`config.mk`:
```
export PLATFORM = asap7
export DESIGN_NAME = fetch_buffer_stage
export DESIGN_NICKNAME = d
export VERILOG_FILES = /design/src/rtl/fetch_buffer_stage.sv
export SDC_FILE = /design/constraint.sdc
export NUM_CORES = 1
export LEC_CHECK = 0
export ABC_AREA = 1
export BUFFER_PORTS_ARGS = -buffer_cell BUFx2_ASAP7_75t_R
export CAP_MARGIN = 20
export CORE_MARGIN = 2
export CORE_UTILIZATION = 40
export CORNER = BC
export CTS_BUF_LIST = BUFx8_ASAP7_75t_R
export CTS_CLUSTER_DIAMETER = 5
export DETAILED_ROUTE_END_ITERATION = 7
export GPL_TIMING_DRIVEN = 0
export SLEW_MARGIN = 10
export SYNTH_ARGS = -nofsm -noshare
export SYNTH_HDL_FRONTEND = slang
export SYNTH_SLANG_ARGS = --single-unit
export TNS_END_PERCENT = 5
```
`constraint.sdc`:
```
# times in ps, capacitances in fF
create_clock -name clk -period 410 [get_ports clk]
set_clock_uncertainty 10 [all_clocks]
set_input_delay 20.5 -clock clk [delete_from_list [all_inputs] [get_ports clk]]
set_output_delay 20.5 -clock clk [all_outputs]
set_load 5 [all_outputs]
```
`src/rtl/fetch_buffer_stage.sv`:
```
// Fetch buffer between the PCF register and decode: issues in-order instruction
// memory requests under a credit limit and buffers tagged responses in a show-ahead FIFO.
module fetch_buffer_stage #(
    parameter int DPW   = 32,
    parameter int DEPTH = 4
) (
    input  logic           clk,
    input  logic           rst_n,
    input  logic [DPW-1:0] PCF,
    input  logic           flushD,
    input  logic           stallD,
    output logic           imem_req,
    output logic [DPW-1:0] imem_addr,
    input  logic           imem_gnt,
    input  logic           imem_rvalid,
    input  logic [DPW-1:0] imem_rdata,
    output logic           stallF_o,
    output logic           validD,
    output logic [DPW-1:0] InstrD,
    output logic [DPW-1:0] PCD,
    output logic [DPW-1:0] PCPlus4D
);
    localparam int PW = $clog2(DEPTH);
    localparam int CW = $clog2(DEPTH + 1);
    localparam logic [DPW-1:0] NOP     = DPW'(32'h0000_0013);
    localparam logic [CW:0]    DEPTH_C = (CW+1)'(DEPTH);

    logic           r_rst_done;
    logic [CW-1:0]  r_count;
    logic [CW-1:0]  r_outst;
    logic [CW-1:0]  r_discard;
    logic [PW-1:0]  r_rd_ptr;
    logic [PW-1:0]  r_wr_ptr;
    logic [PW-1:0]  r_tag_rd;
    logic [PW-1:0]  r_tag_wr;
    logic [DPW-1:0] r_last_pc;
    logic [DPW-1:0] r_fifo_pc    [DEPTH];
    logic [DPW-1:0] r_fifo_instr [DEPTH];
    logic [DPW-1:0] r_tag        [DEPTH];

    logic           w_credit;
    logic           w_accept;
    logic           w_resp;
    logic           w_keep;
    logic           w_pop;
    logic [DPW-1:0] w_head_pc;

    // Handshakes: a request transfers on a cycle with imem_req && imem_gnt; a response
    // transfers on any imem_rvalid cycle; decode consumes the head on validD && !stallD.
    assign w_credit  = ({1'b0, r_outst} + {1'b0, r_count}) < DEPTH_C;
    assign imem_req  = rst_n && r_rst_done && !flushD && w_credit;
    assign imem_addr = PCF;
    assign w_accept  = imem_req && imem_gnt;
    assign stallF_o  = !w_accept;

    // A response with nothing outstanding is a protocol error and is ignored.
    assign w_resp = imem_rvalid && (r_outst != '0);
    assign w_keep = w_resp && (r_discard == '0) && !flushD;

    assign validD    = (r_count != '0);
    assign w_pop     = validD && !stallD && !flushD;
    assign w_head_pc = r_fifo_pc[r_rd_ptr];
    assign InstrD    = validD ? r_fifo_instr[r_rd_ptr] : NOP;
    assign PCD       = validD ? w_head_pc : r_last_pc;
    assign PCPlus4D  = PCD + DPW'(4);

    always_ff @(posedge clk or negedge rst_n) begin
        if (!rst_n) begin
            r_rst_done <= 1'b0;
            r_count    <= '0;
            r_outst    <= '0;
            r_discard  <= '0;
            r_rd_ptr   <= '0;
            r_wr_ptr   <= '0;
            r_tag_rd   <= '0;
            r_tag_wr   <= '0;
            r_last_pc  <= '0;
        end else begin
            r_rst_done <= 1'b1;
            r_outst    <= r_outst + CW'(w_accept) - CW'(w_resp);
            if (w_accept) r_tag_wr <= r_tag_wr + PW'(1);
            if (w_resp)   r_tag_rd <= r_tag_rd + PW'(1);
            if (validD)   r_last_pc <= w_head_pc;

            // Every response still in flight after a flush belongs to the old path.
            if (flushD)
                r_discard <= r_outst - CW'(w_resp);
            else if (w_resp && (r_discard != '0))
                r_discard <= r_discard - CW'(1);

            if (flushD) begin
                r_count  <= '0;
                r_rd_ptr <= r_wr_ptr;
            end else begin
                r_count <= r_count + CW'(w_keep) - CW'(w_pop);
                if (w_pop) r_rd_ptr <= r_rd_ptr + PW'(1);
            end
            if (w_keep) r_wr_ptr <= r_wr_ptr + PW'(1);
        end
    end

    always_ff @(posedge clk) begin
        if (w_accept) r_tag[r_tag_wr] <= PCF;
        if (w_keep) begin
            r_fifo_pc[r_wr_ptr]    <= r_tag[r_tag_rd];
            r_fifo_instr[r_wr_ptr] <= imem_rdata;
        end
    end
endmodule

```
* After elaboration in Yosys (flattened, before gate mapping)
Memories as Yosys holds them, arrays and structs flattened.
Index checks and enable logic that the tools add are counted.
** Storage, ports and cells
- Input port bits :: 70
- Memories kept :: 3
- Bits in writable memories :: 384
- Bits in registers :: 50
** Cells by class
- Muxes and demuxes :: 11
- Add/subtract/negate cells :: 12
- Magnitude comparators :: 1
- Reductions and logical operators :: 19
** Memory list
- r_fifo_instr :: words 4, width 32, read ports 1, clocked after Yosys merged registers in 0, write ports 1, line 38 : logic [DPW-1:0] r_fifo_instr [DEPTH];
- r_fifo_pc :: words 4, width 32, read ports 1, clocked after Yosys merged registers in 0, write ports 1, line 37 : logic [DPW-1:0] r_fifo_pc [DEPTH];
- r_tag :: words 4, width 32, read ports 1, clocked after Yosys merged registers in 0, write ports 1, line 39 : logic [DPW-1:0] r_tag [DEPTH];
** Operators with widths (count)
- two-way mux 32 bit :: 2
- adder 32 x 3 -> 32 bit (second input constant) :: 1
- logical AND 1 bit :: 10
- two-way mux 3 bit :: 3
- nonzero test 3 bit :: 3
- subtractor 3 x 1 -> 3 bit :: 3
- adder 2 x 1 -> 2 bit (second input constant) :: 4
- adder 3 x 1 -> 3 bit :: 2
- adder 3 x 3 -> 4 bit :: 1
- less-than comparator 4 x 3 -> 1 bit (second input constant) :: 1
- two-way mux 1 bit :: 4
- two-way mux 2 bit :: 2
- nonzero test 2 bit :: 2
- zero test 1 bit :: 3
- zero test 3 bit :: 1
- subtractor 3 x 1 -> 3 bit (second input constant) :: 1

* Depth between registers and ports, before layout
Gate-level depths: netlist of the first run.
- Depth in word-level cells :: 7
- Mapped depth :: 13
- Gate-level depth less buffers :: 12

* Least setup slack after synthesis of the first run
Ideal clock, no wire load.
- Path type :: register to register
- From :: register r_count[0]
- To :: register r_count[2]
- Stages on the path, launching flop included :: 13
- Setup time :: 14.7 ps
- Data arrival time :: 289.6 ps
- Data required time :: 385.3 ps
- Path slack :: 95.7 ps
- Path buffers :: 2
- Cell sequence :: DFFASRHQNx1 INVx1 NOR2x2 BUFx4f BUFx3 OR3x1 XOR2x2 NOR2x1 INVx1 FAx1 NAND2x1 AND2x2 OA21x2
** On the way
- Word-level cells in the longest chain between the ends :: 5
- Elaborated cells on any way between the ends :: 6
- Classes of those cells :: 2 x add/sub; 1 x mux; 3 x reduce/logical
** RTL lines
- from (decl) :: line 29 : logic [CW-1:0] r_count;
- from (signal assigned) :: line 95 : r_count <= r_count + CW'(w_keep) - CW'(w_pop);
- branches (longest 3 deep; another with adder 3 x 1 -> 3 bit)
- subtractor 3 x 1 -> 3 bit (*) :: line 95
- two-way mux 3 bit (*) :: line 91 : if (flushD) begin
Every way passes the cells marked *.
A chain may end at the register's enable or synchronous reset.

* Final worst setup path of the first run
- From :: register r_rd_ptr[0]
- To :: output port PCPlus4D[31]
** On the way
- Word-level cells in the longest chain between the ends :: 3
** RTL lines
- from (decl) :: line 32 : logic [PW-1:0] r_rd_ptr;
- from (signal assigned) :: line 93 : r_rd_ptr <= r_wr_ptr;
- from (signal assigned) :: line 96 : if (w_pop) r_rd_ptr <= r_rd_ptr + PW'(1);
- memory read (4 x 32 bit)
- two-way mux 32 bit :: line 64 : assign PCD = validD ? w_head_pc : r_last_pc;
- adder 32 x 3 -> 32 bit :: line 65 : assign PCPlus4D = PCD + DPW'(4);
- to (decl) :: line 21 : output logic [DPW-1:0] PCPlus4D
No other way between the ends.

==> flow_metrics.env, run 1 <==
export IMPL_clock_sinks=434
export IMPL_finalPower_w=0.0109
export IMPL_switching_share=0.408
export IMPL_crit_arrival_ps=361
export IMPL_fmax_mhz=2550
export IMPL_vias=22500
export IMPL_hold_class="in -> async"
export IMPL_grt_pass1_vias=20900
export IMPL_die_width_um=31.3
export IMPL_combPwrFrac=0.536
export IMPL_tns_ps=0
export IMPL_nFillCells=3772
export IMPL_avgSynthCellArea_um2=0.132
export IMPL_critPathKind="reg -> out"
export IMPL_drcViolationCount=0
export IMPL_switchingPower_w=0.00443
export IMPL_design_area_um2=365
export IMPL_powerDensity_nw_per_um2=29700
export IMPL_place_hpwl_um=5470
export IMPL_syn_area_um2=298
export IMPL_setup_violations=0
export IMPL_postSynthCellCount=2253
export IMPL_diodes=0
export IMPL_std_cell_rows=100
export IMPL_cp_slowest_cell="DFFASRHQNx1"
export IMPL_die_y_um=31.3
export IMPL_postSynthRegisterBits=434
export IMPL_grt_usage=0.0936
export IMPL_status="finished clean"
export IMPL_path_cells="INVx2 -> BUFx4f -> BUFx6f -> AOI211x1 -> OAI21x1 -> NOR2x2 -> NAND2x1 -> NOR2x1 -> NAND2x1 -> NOR2x1 -> XOR2x2 -> BUFx2"
export IMPL_clockBufferDepth=3
export IMPL_ys_seq_area_frac=0.439
export IMPL_final_hold_viol_count=0
export IMPL_start_kind="flop"
export IMPL_final_antenna_net_count=0
export IMPL_leakagePower_nw=222
export IMPL_overflow=0
export IMPL_maxCapViolCount=0
export IMPL_fin_crit_ps=392
export IMPL_design_die_area_um2=980
export IMPL_critPathMaxFanout=10
export IMPL_cts_tree="done"
export IMPL_htree_num_levels=3
export IMPL_min_period_over_period=0.956
export IMPL_async_reset_ff_frac=0.115
export IMPL_detail_route_iter0_violations=465
export IMPL_cts_clk_slew_worst_paths_ps=10
export IMPL_synth_distinct_cells=39
export IMPL_final_max_slew_viol_count=0
export IMPL_wl_per_cell_um=2.40
export IMPL_tightest_slew_ps=135
export IMPL_max_slew_margin=0.578
export IMPL_numCtsBuffers=68
export IMPL_required_ps=380
export IMPL_synthFlopType="DFFHQNx1"
export IMPL_rsz0062_at_grt="false"
export IMPL_grt_pass1_wl_um=11700
export IMPL_areaGrowthSynthToFinish_pct=22.5
export IMPL_yosys_warnings=1
export IMPL_clockPowerShare=0.148
export IMPL_max_stage_delay_ps=51
export IMPL_drt_wl_total_um=7750
export IMPL_rr_startpoint="r_count[0]$_DFF_PN0_"
export IMPL_end_kind="output port"
export IMPL_insertion_delay_ps=70
export IMPL_drtPass1Iterations=5
export IMPL_ir_worst_vdd_mv=13.8
export IMPL_intPower_w=0.00642
export IMPL_placed_area_um2=322
export IMPL_gp_congestion=0.572
export IMPL_fin_nets=2993
export IMPL_power_share_sequential=0.316
export IMPL_clock_root_buffer="BUFx8"
export IMPL_coreArea_um2=735
export IMPL_initial_core_util=0.406
export IMPL_fin_hold_ws_ps=5.73
export IMPL_port_buffers=199
export IMPL_grt_max_degree=35
export IMPL_crit_start="r_rd_ptr[0]$_DFFE_PN0P_"
export IMPL_vias_per_cell=6.99
export IMPL_io_pins=201
export IMPL_drive_above_1_share=0.400
## synth_stat cells, types with 4 or more instances
master	n	area share
AO21x1	468	0.14
DFFHQNx1	384	0.38
NAND2x1	314	0.092
NOR2x1	251	0.074
OA21x2	209	0.072
BUFx2	157	0.038
OAI21x1	76	0.030
INVx1	73	0.011
AND2x2	66	0.019
AOI21x1	65	0.025
DFFASRHQNx1	50	0.064
XOR2x2	30	0.016
BUFx3	24	0.0070
AOI211x1	16	0.0094
AND3x1	10	0.0029
NAND2x2	9	0.0044
NOR2x2	7	0.0034
INVx2	6	0.0012
BUFx4f	5	0.0020
BUFx6f	5	0.0024
NAND3x1	4	0.0022
## cells in the final DEF, fill, tap and decap left out, drive strengths merged
cell,Yosys,routed
BUF,191,816
AOI21,65,65
NOR2,258,258
AND4,2,2
XOR2,31,31
AOI211,16,16
NAND2,323,323
FA,2,2
TIEHI,1,51
AND2,66,66
OAI21,76,76
AO32,1,1
AND3,10,10
NAND3,6,6
INV,80,124
MAJ,2,2
AO21,468,468
OA211,1,1
OR2,1,1
AOI22,1,1
CKINVDC,0,1
DFFHQN,384,384
OA21,209,209
AO22,1,1
NOR3,3,3
OAI22,2,2
AND5,1,1
DFFASRHQN,50,50
OR3,1,1
OR4,1,1
## cell type report
cell class / count / area (um^2) / area share
Clock inverter: 45 / 3.73 / 0.0102
Tie cell: 51 / 2.23 / 0.00611
Tap cell: 251 / 7.32 / 0.0200
Timing Repair Buffer: 550 / 40.4 / 0.110
Multi-Input combinational cell: 1547 / 149 / 0.408
Inverter: 80 / 3.62 / 0.00990
Clock buffer: 77 / 13.5 / 0.0369
Buffer: 189 / 14.8 / 0.0405
Sequential cell: 434 / 131 / 0.358
## routing by layer
metal | routed length (um) | up-vias | track usage
M1 | - | 8707 | -
M2 | 3300 | 12400 | 0.234
M3 | 3460 | 1269 | 0.176
M4 | 761 | 193 | 0.0294
M5 | 222 | 0 | 0.0185
M6 | 0 | 0 | 0
M7 | 0 | - | 0
## through the flow
| step | util | instances | setup slack (ps) |
|---|---|---|---|
| 2_1_floorplan | - | 2303 | 95.7 |
| 3_5_place_dp | 0.439 | 2753 | 61.4 |
| 6_report | 0.497 | 3224 | 18.2 |
| 4_1_cts | 0.496 | 3216 | 0.489 |
| 3_3_place_gp | 0.439 | 2753 | 64.0 |
| 5_1_grt | 0.497 | 3224 | 0.786 |
## state kept, by name (all words and copies together) (netlist names), 3 cells and up
signal,count
r_fifo_pc,128
r_count,3
r_fifo_instr,128
r_tag,128
r_last_pc,32
r_outst,3
r_discard,3
## final timing paths
path	endpoint	slack, ps	cells after the start
hold reg to reg	r_last_pc[0]$_DFF_PN0_	30	1
setup / recovery	PCPlus4D[31]	18	12
min in group clk	r_count[0]$_DFF_PN0_	7	6
max in group asynchronous	r_discard[0]$_DFFE_PN0P_	339	5
setup reg to reg	r_count[2]$_DFF_PN0_	76	12
hold / removal	r_last_pc[2]$_DFF_PN0_	6	5
## power by group through the flow
stage	clock network, W	logic, W	registers, W
after floorplan	0	0.00459	0.00343
after CTS	0.00162	0.00579	0.00343
after global routing	0.00168	0.00608	0.00347
after detailed placement	0	0.00558	0.00348
after global placement	0	0.00555	0.00347
final	0.00161	0.00581	0.00343
## what timing repair did
action | CTS | global route
hold endpoints to repair | 320 | 0
setup endpoints to repair | 2 | 5
setup buffers | 4 | 10
resized for setup | 2 | 3
pin swaps | 2 | 3
hold buffers | 337 | 0
## worst max-delay path, delay by kind of cell, from the launching register on
kind            cells  cell delay, ps
simple gates        5              79
xor+xnor            1              26
compound gates      2              47
buf+inv             4              83
flops               1              51
## logic make-up (layout without fill, tap and decap cells)
group	after synthesis	after routing	synth area share
AOI/OAI and AO/OA	840	840	0.276
adders and majority gates	4	4	0.00225
buffers and inverters	271	941	0.0619
xor gates and xnor gates	31	31	0.0167
DFF	434	434	0.439
other	1	51	0.000147
and+or+nand+nor	672	672	0.204
Note: power is estimated with default switching activity, not from simulation.
==> run 2: changes to the inputs <==
--- a/constraint.sdc
+++ b/constraint.sdc
@@ -4,3 +4,3 @@
 set_input_delay 20.5 -clock clk [delete_from_list [all_inputs] [get_ports clk]]
 set_output_delay 20.5 -clock clk [all_outputs]
-set_load 5 [all_outputs]
+set_load 2 [all_outputs]
==> flow_metrics.env, run 2 (same netlist as run 1, synthesis figures left out) <==
export IMPL_areaGrowthSynthToFinish_pct=22.6
export IMPL_m4_usage=0.0294
export IMPL_clock_root_buffer="BUFx8"
export IMPL_fin_nets=2996
export IMPL_rr_startpoint="r_count[0]$_DFF_PN0_"
export IMPL_nFillCells=3778
export IMPL_place_inst=2753
export IMPL_wl_m3_um=3460
export IMPL_tightest_slew_ps=134
export IMPL_grt_pass1_vias=20800
export IMPL_design_die_area_um2=980
export IMPL_final_max_slew_viol_count=0
export IMPL_rsz0062_at_grt="false"
export IMPL_io_pins=201
export IMPL_final_cell_mix="691 x BUFx2, 468 x AO21x1, 384 x DFFHQNx1"
export IMPL_drcViolationCount=0
export IMPL_required_ps=380
export IMPL_cts_clk_slew_worst_paths_ps=12
export IMPL_clockBufferDepth=3
export IMPL_overflow=0
export IMPL_crit_arrival_ps=360
export IMPL_hold_class="in -> async"
export IMPL_top_usage_layer="M2"
export IMPL_path_cells="INVx1 -> NOR2x2 -> BUFx4f -> BUFx3 -> NAND2x1 -> OAI21x1 -> NOR2x1 -> NAND2x1 -> NOR2x1 -> NAND2x1 -> NOR2x1 -> XOR2x2 -> BUFx2"
export IMPL_final_common_cell="BUFx2"
export IMPL_finalWorstSetupSlack_ps=19.9
export IMPL_placed_area_um2=322
export IMPL_wl_m2_um=3300
export IMPL_setup_violations=0
export IMPL_ir_worst_vdd_mv=11.8
export IMPL_diodes=0
export IMPL_gp_congestion=0.572
export IMPL_use_m3=0.176
export IMPL_r2r_end="r_count[2]$_DFF_PN0_"
export IMPL_wl_per_cell_um=2.40
export IMPL_htree_num_levels=3
export IMPL_drt_wl_total_um=7750
export IMPL_min_period_over_period=0.951
export IMPL_max_stage_delay_ps=48
export IMPL_initial_core_util=0.406
export IMPL_grt_pass1_wl_um=11700
export IMPL_coreArea_um2=735
export IMPL_max_slew_margin=0.582
export IMPL_insertion_delay_ps=70
export IMPL_fmax_mhz=2560
export IMPL_detail_route_iter0_violations=449
export IMPL_final_hold_viol_count=0
export IMPL_critPathMaxFanout=10
export IMPL_leakagePower_nw=222
export IMPL_reg2reg_depth=12
export IMPL_powerDensity_nw_per_um2=28600
export IMPL_start_kind="flop"
export IMPL_die_y_um=31.3
export IMPL_clock_sinks=434
export IMPL_end_kind="output port"
export IMPL_numCtsBuffers=68
export IMPL_dp_slack_ps=61.4
export IMPL_grt_use_m2=0.234
export IMPL_maxCapViolCount=0
export IMPL_grt_max_degree=35
export IMPL_fin_crit_ps=390
export IMPL_cp_slowest_cell="DFFASRHQNx1"
export IMPL_ff2ff_setup_slack_ps=70
export IMPL_tns_ps=0
export IMPL_port_buffers=199
export IMPL_drive_above_1_share=0.401
export IMPL_die_width_um=31.3
export IMPL_cts_tree="done"
export IMPL_drtPass1Iterations=4
export IMPL_critPathKind="reg -> out"
export IMPL_grt_usage=0.0935
export IMPL_vias=22600
export IMPL_largestRegisters="r_fifo_instr (128), r_fifo_pc (128), r_tag (128)"
export IMPL_place_hpwl_um=5470
export IMPL_std_cell_rows=100
export IMPL_design_area_um2=366
export IMPL_vias_per_cell=7.00
export IMPL_fin_cells=3227
export IMPL_status="finished clean"
export IMPL_final_antenna_net_count=0
export IMPL_wl_m4_um=769
-- run 2: how the worst max path moves through the flow --
stage	from	to	slack [ps]	cells past startpoint
after floorplan	r_count[0]$_DFF_PN0_	r_count[2]$_DFF_PN0_	96	12
after global placement	r_count[0]$_DFF_PN0_	r_count[2]$_DFF_PN0_	64	12
after detailed placement	r_count[0]$_DFF_PN0_	r_count[2]$_DFF_PN0_	61	12
after CTS	r_count[2]$_DFF_PN0_	PCPlus4D[31]	1	12
after global routing	r_rd_ptr[0]$_DFFE_PN0P_	PCPlus4D[31]	1	12
final	r_count[0]$_DFF_PN0_	PCPlus4D[31]	20	13
-- run 2: cell type report --
type	instances	area, um^2	share of cell area
multi-input combinational	1547	149	0.407
sequential	434	131	0.358
timing repair buffer	551	40.4	0.111
buffer	191	14.9	0.0408
clock buffer	77	13.5	0.0369
tap	251	7.32	0.0200
clock inverter	45	3.73	0.0102
inverter	80	3.62	0.00989
tie	51	2.23	0.00610
-- run 2: through the flow --
step	hold WS, ps	total power [W]	utilization
finish	5.66	0.0105	0.497
global route	2.91	0.0108	0.497
CTS	0.701	0.0104	0.496
detailed placement	30.1	0.00865	0.439
global placement	29.9	0.00861	0.439
floorplan	-6.40	0.00762	-
-- run 2: critical path, delay by kind of cell (launching register included) --
kind | cells | cell delay [ps]
flops | 1 | 48
buf+inv | 4 | 90
compound gates | 1 | 21
xor+xnor | 1 | 26
simple gates | 7 | 91
-- run 2: repair_timing --
action / 4_1_cts / 5_1_grt
pin swaps: 1 / 5
setup buffers: 1 / 14
resized for setup: 0 / 4
hold endpoints to repair: 320 / 0
hold buffers: 337 / 0
gates cloned: 0 / 0
setup endpoints to repair: 1 / 9
-- run 2: routing by layer --
| metal | share of wire | up-vias |
|---|---|---|
| M7 | 0 | - |
| M6 | 0 | 0 |
| M5 | 0.029 | 0 |
| M4 | 0.099 | 191 |
| M3 | 0.45 | 1284 |
| M2 | 0.43 | 12400 |
| M1 | - | 8713 |
-- run 2: power by group --
group	switching (W)	internal [W]	leakage [nW]
Sequential	0.000510	0.00292	58.2
Combinational	0.00282	0.00260	150
Clock	0.000709	0.000900	14.2
==> run 3: changes to the inputs <==
==> constraint.sdc (replaced) <==
# times in ps, capacitances in fF
create_clock -name clk -period 410 [get_ports clk]
set_clock_uncertainty 10 [all_clocks]
set_input_delay 41 -clock clk [delete_from_list [all_inputs] [get_ports clk]]
set_output_delay 41 -clock clk [all_outputs]
set_load 2 [all_outputs]
==> flow_metrics.env, run 3 (same netlist as run 1, synthesis figures left out) <==
export IMPL_numCtsBuffers=68
export IMPL_maxCapViolCount=0
export IMPL_ir_worst_vdd_mv=12.8
export IMPL_crit_arrival_ps=346
export IMPL_critPathKind="reg -> out"
export IMPL_status="finished clean"
export IMPL_grt_pass1_vias=20100
export IMPL_drive_above_1_share=0.377
export IMPL_coreArea_um2=735
export IMPL_clock_root_buffer="BUFx8"
export IMPL_wl_m2_um=3270
export IMPL_setup_violations=0
export IMPL_clockBufferDepth=3
export IMPL_final_antenna_net_count=0
export IMPL_tightest_slew_ps=201
export IMPL_die_width_um=31.3
export IMPL_powerDensity_nw_per_um2=29500
export IMPL_rsz0062_at_grt="true"
export IMPL_grt_max_degree=52
export IMPL_drt_wl_total_um=7640
export IMPL_clockPowerShare=0.152
export IMPL_drcViolationCount=0
export IMPL_areaGrowthSynthToFinish_pct=20.1
export IMPL_detail_route_iter0_violations=441
export IMPL_dr_max_layer_used="M5"
export IMPL_place_hpwl_um=5470
export IMPL_htree_num_levels=3
export IMPL_largestRegisters="r_fifo_instr (128), r_fifo_pc (128), r_tag (128)"
export IMPL_combPwrFrac=0.523
export IMPL_insertion_delay_ps=70
export IMPL_seq_area_um2=131
export IMPL_wl_m4_um=766
export IMPL_nFillCells=3817
export IMPL_wl_per_cell_um=2.46
export IMPL_cts_clk_slew_worst_paths_ps=11
export IMPL_required_ps=359
export IMPL_wl_m3_um=3380
export IMPL_final_cell_mix="537 x BUFx2, 468 x AO21x1, 384 x DFFHQNx1"
export IMPL_fmax_mhz=2520
export IMPL_vias_per_cell=7.08
export IMPL_fin_nets=2878
export IMPL_overflow=0
export IMPL_leakagePower_nw=218
export IMPL_clock_sinks=434
export IMPL_vias=22000
export IMPL_diodes=0
export IMPL_fin_hold_ws_ps=1.02
export IMPL_io_pins=201
export IMPL_switching_share=0.385
export IMPL_gp_congestion=0.572
export IMPL_final_common_cell="BUFx2"
export IMPL_design_die_area_um2=980
export IMPL_cts_tree="done"
export IMPL_grt_pass1_wl_um=11400
export IMPL_initial_core_util=0.406
export IMPL_end_kind="output port"
export IMPL_port_buffers=199
export IMPL_power_share_sequential=0.325
export IMPL_drtPass1Iterations=5
export IMPL_die_y_um=31.3
export IMPL_grt_usage=0.0912
export IMPL_tns_ps=0
export IMPL_hold_class="in -> async"
export IMPL_max_slew_margin=0.371
export IMPL_fin_crit_ps=397
export IMPL_start_kind="flop"
export IMPL_critPathMaxFanout=10
export IMPL_final_max_slew_viol_count=0
export IMPL_min_period_over_period=0.968
export IMPL_std_cell_rows=100
export IMPL_switchingPower_w=0.00406
export IMPL_multi_input_area_um2=149
export IMPL_final_hold_viol_count=0
export IMPL_intPower_w=0.00650
-- run 3: changes by cell type in the layout (fill, tap and decap cells not counted), sizes merged --
cell  before  now
BUF      819  700
NOR2     258  259
-- run 3: metrics by stage --
step | area [um^2] | instances | utilization | total power, W | worst slack (ps)
2_1_floorplan | 300 | 2303 | - | 0.00762 | 95.7
3_3_place_gp | 322 | 2753 | 0.439 | 0.00861 | 55.3
3_5_place_dp | 322 | 2753 | 0.439 | 0.00865 | 53.6
4_1_cts | 355 | 3074 | 0.482 | 0.0104 | -2.49
5_1_grt | 358 | 3109 | 0.487 | 0.0109 | -3.53
6_report | 358 | 3109 | 0.487 | 0.0106 | 13.0
-- run 3: worst paths after layout --
kind | startpoint | end | slack (ps) | cells after the start
hold reg to reg | r_last_pc[0]$_DFF_PN0_ | r_last_pc[0]$_DFF_PN0_ | 30 | 1
min in group clk | PCF[8] | r_tag[2][8]$_DFFE_PP_ | 5 | 4
setup / recovery | r_count[1]$_DFF_PN0_ | PCPlus4D[28] | 13 | 13
setup reg to reg | r_count[1]$_DFF_PN0_ | r_count[2]$_DFF_PN0_ | 87 | 13
max in group asynchronous | rst_n | r_last_pc[24]$_DFF_PN0_ | 349 | 1
hold / removal | rst_n | r_last_pc[7]$_DFF_PN0_ | 1 | 1
-- run 3: worst max-delay path, stage by stage, from the launching register on --
cell	delay [ps]
DFFASRHQNx1	41
BUFx6f	18
NAND2x2	16
NOR2x2	19
BUFx6f	22
BUFx4f	20
NAND2x1	14
OAI21x1	18
BUFx3	19
NOR2x1	7
AND4x1	27
AND2x2	20
NOR2x2	8
BUFx2	16
-- run 3: timing repair --
action / in CTS / in global routing
endpoints found under the hold margin: 264 / 0
resized for setup: 12 / 17
cloned: 0 / 3
setup endpoints to repair: 20 / 16
pin swaps: 8 / 17
setup buffers: 10 / 32
hold buffers: 189 / 0
-- run 3: cell type report --
cell class	instances	share of cell area
Multi-Input combinational cell	1548	0.416
Clock inverter	45	0.0104
Buffer	191	0.0428
Clock buffer	77	0.0376
Timing Repair Buffer	432	0.0906
Inverter	80	0.0101
Tap cell	251	0.0204
Sequential cell	434	0.366
Tie cell	51	0.00623
-- run 3: power by group through the flow --
stage | Combinational [W] | Sequential [W] | Clock [W]
floorplan | 0.00419 | 0.00343 | 0
global placement | 0.00514 | 0.00347 | 0
detailed placement | 0.00517 | 0.00348 | 0
CTS | 0.00534 | 0.00343 | 0.00162
global route | 0.00578 | 0.00347 | 0.00168
finish | 0.00552 | 0.00343 | 0.00161
-- run 3: layer usage --
metal  track usage  up-vias
M1               -     8478
M2           0.231    12100
M3           0.169     1215
M4          0.0280      194
M5          0.0185        0
M6               0        0
M7               0        -
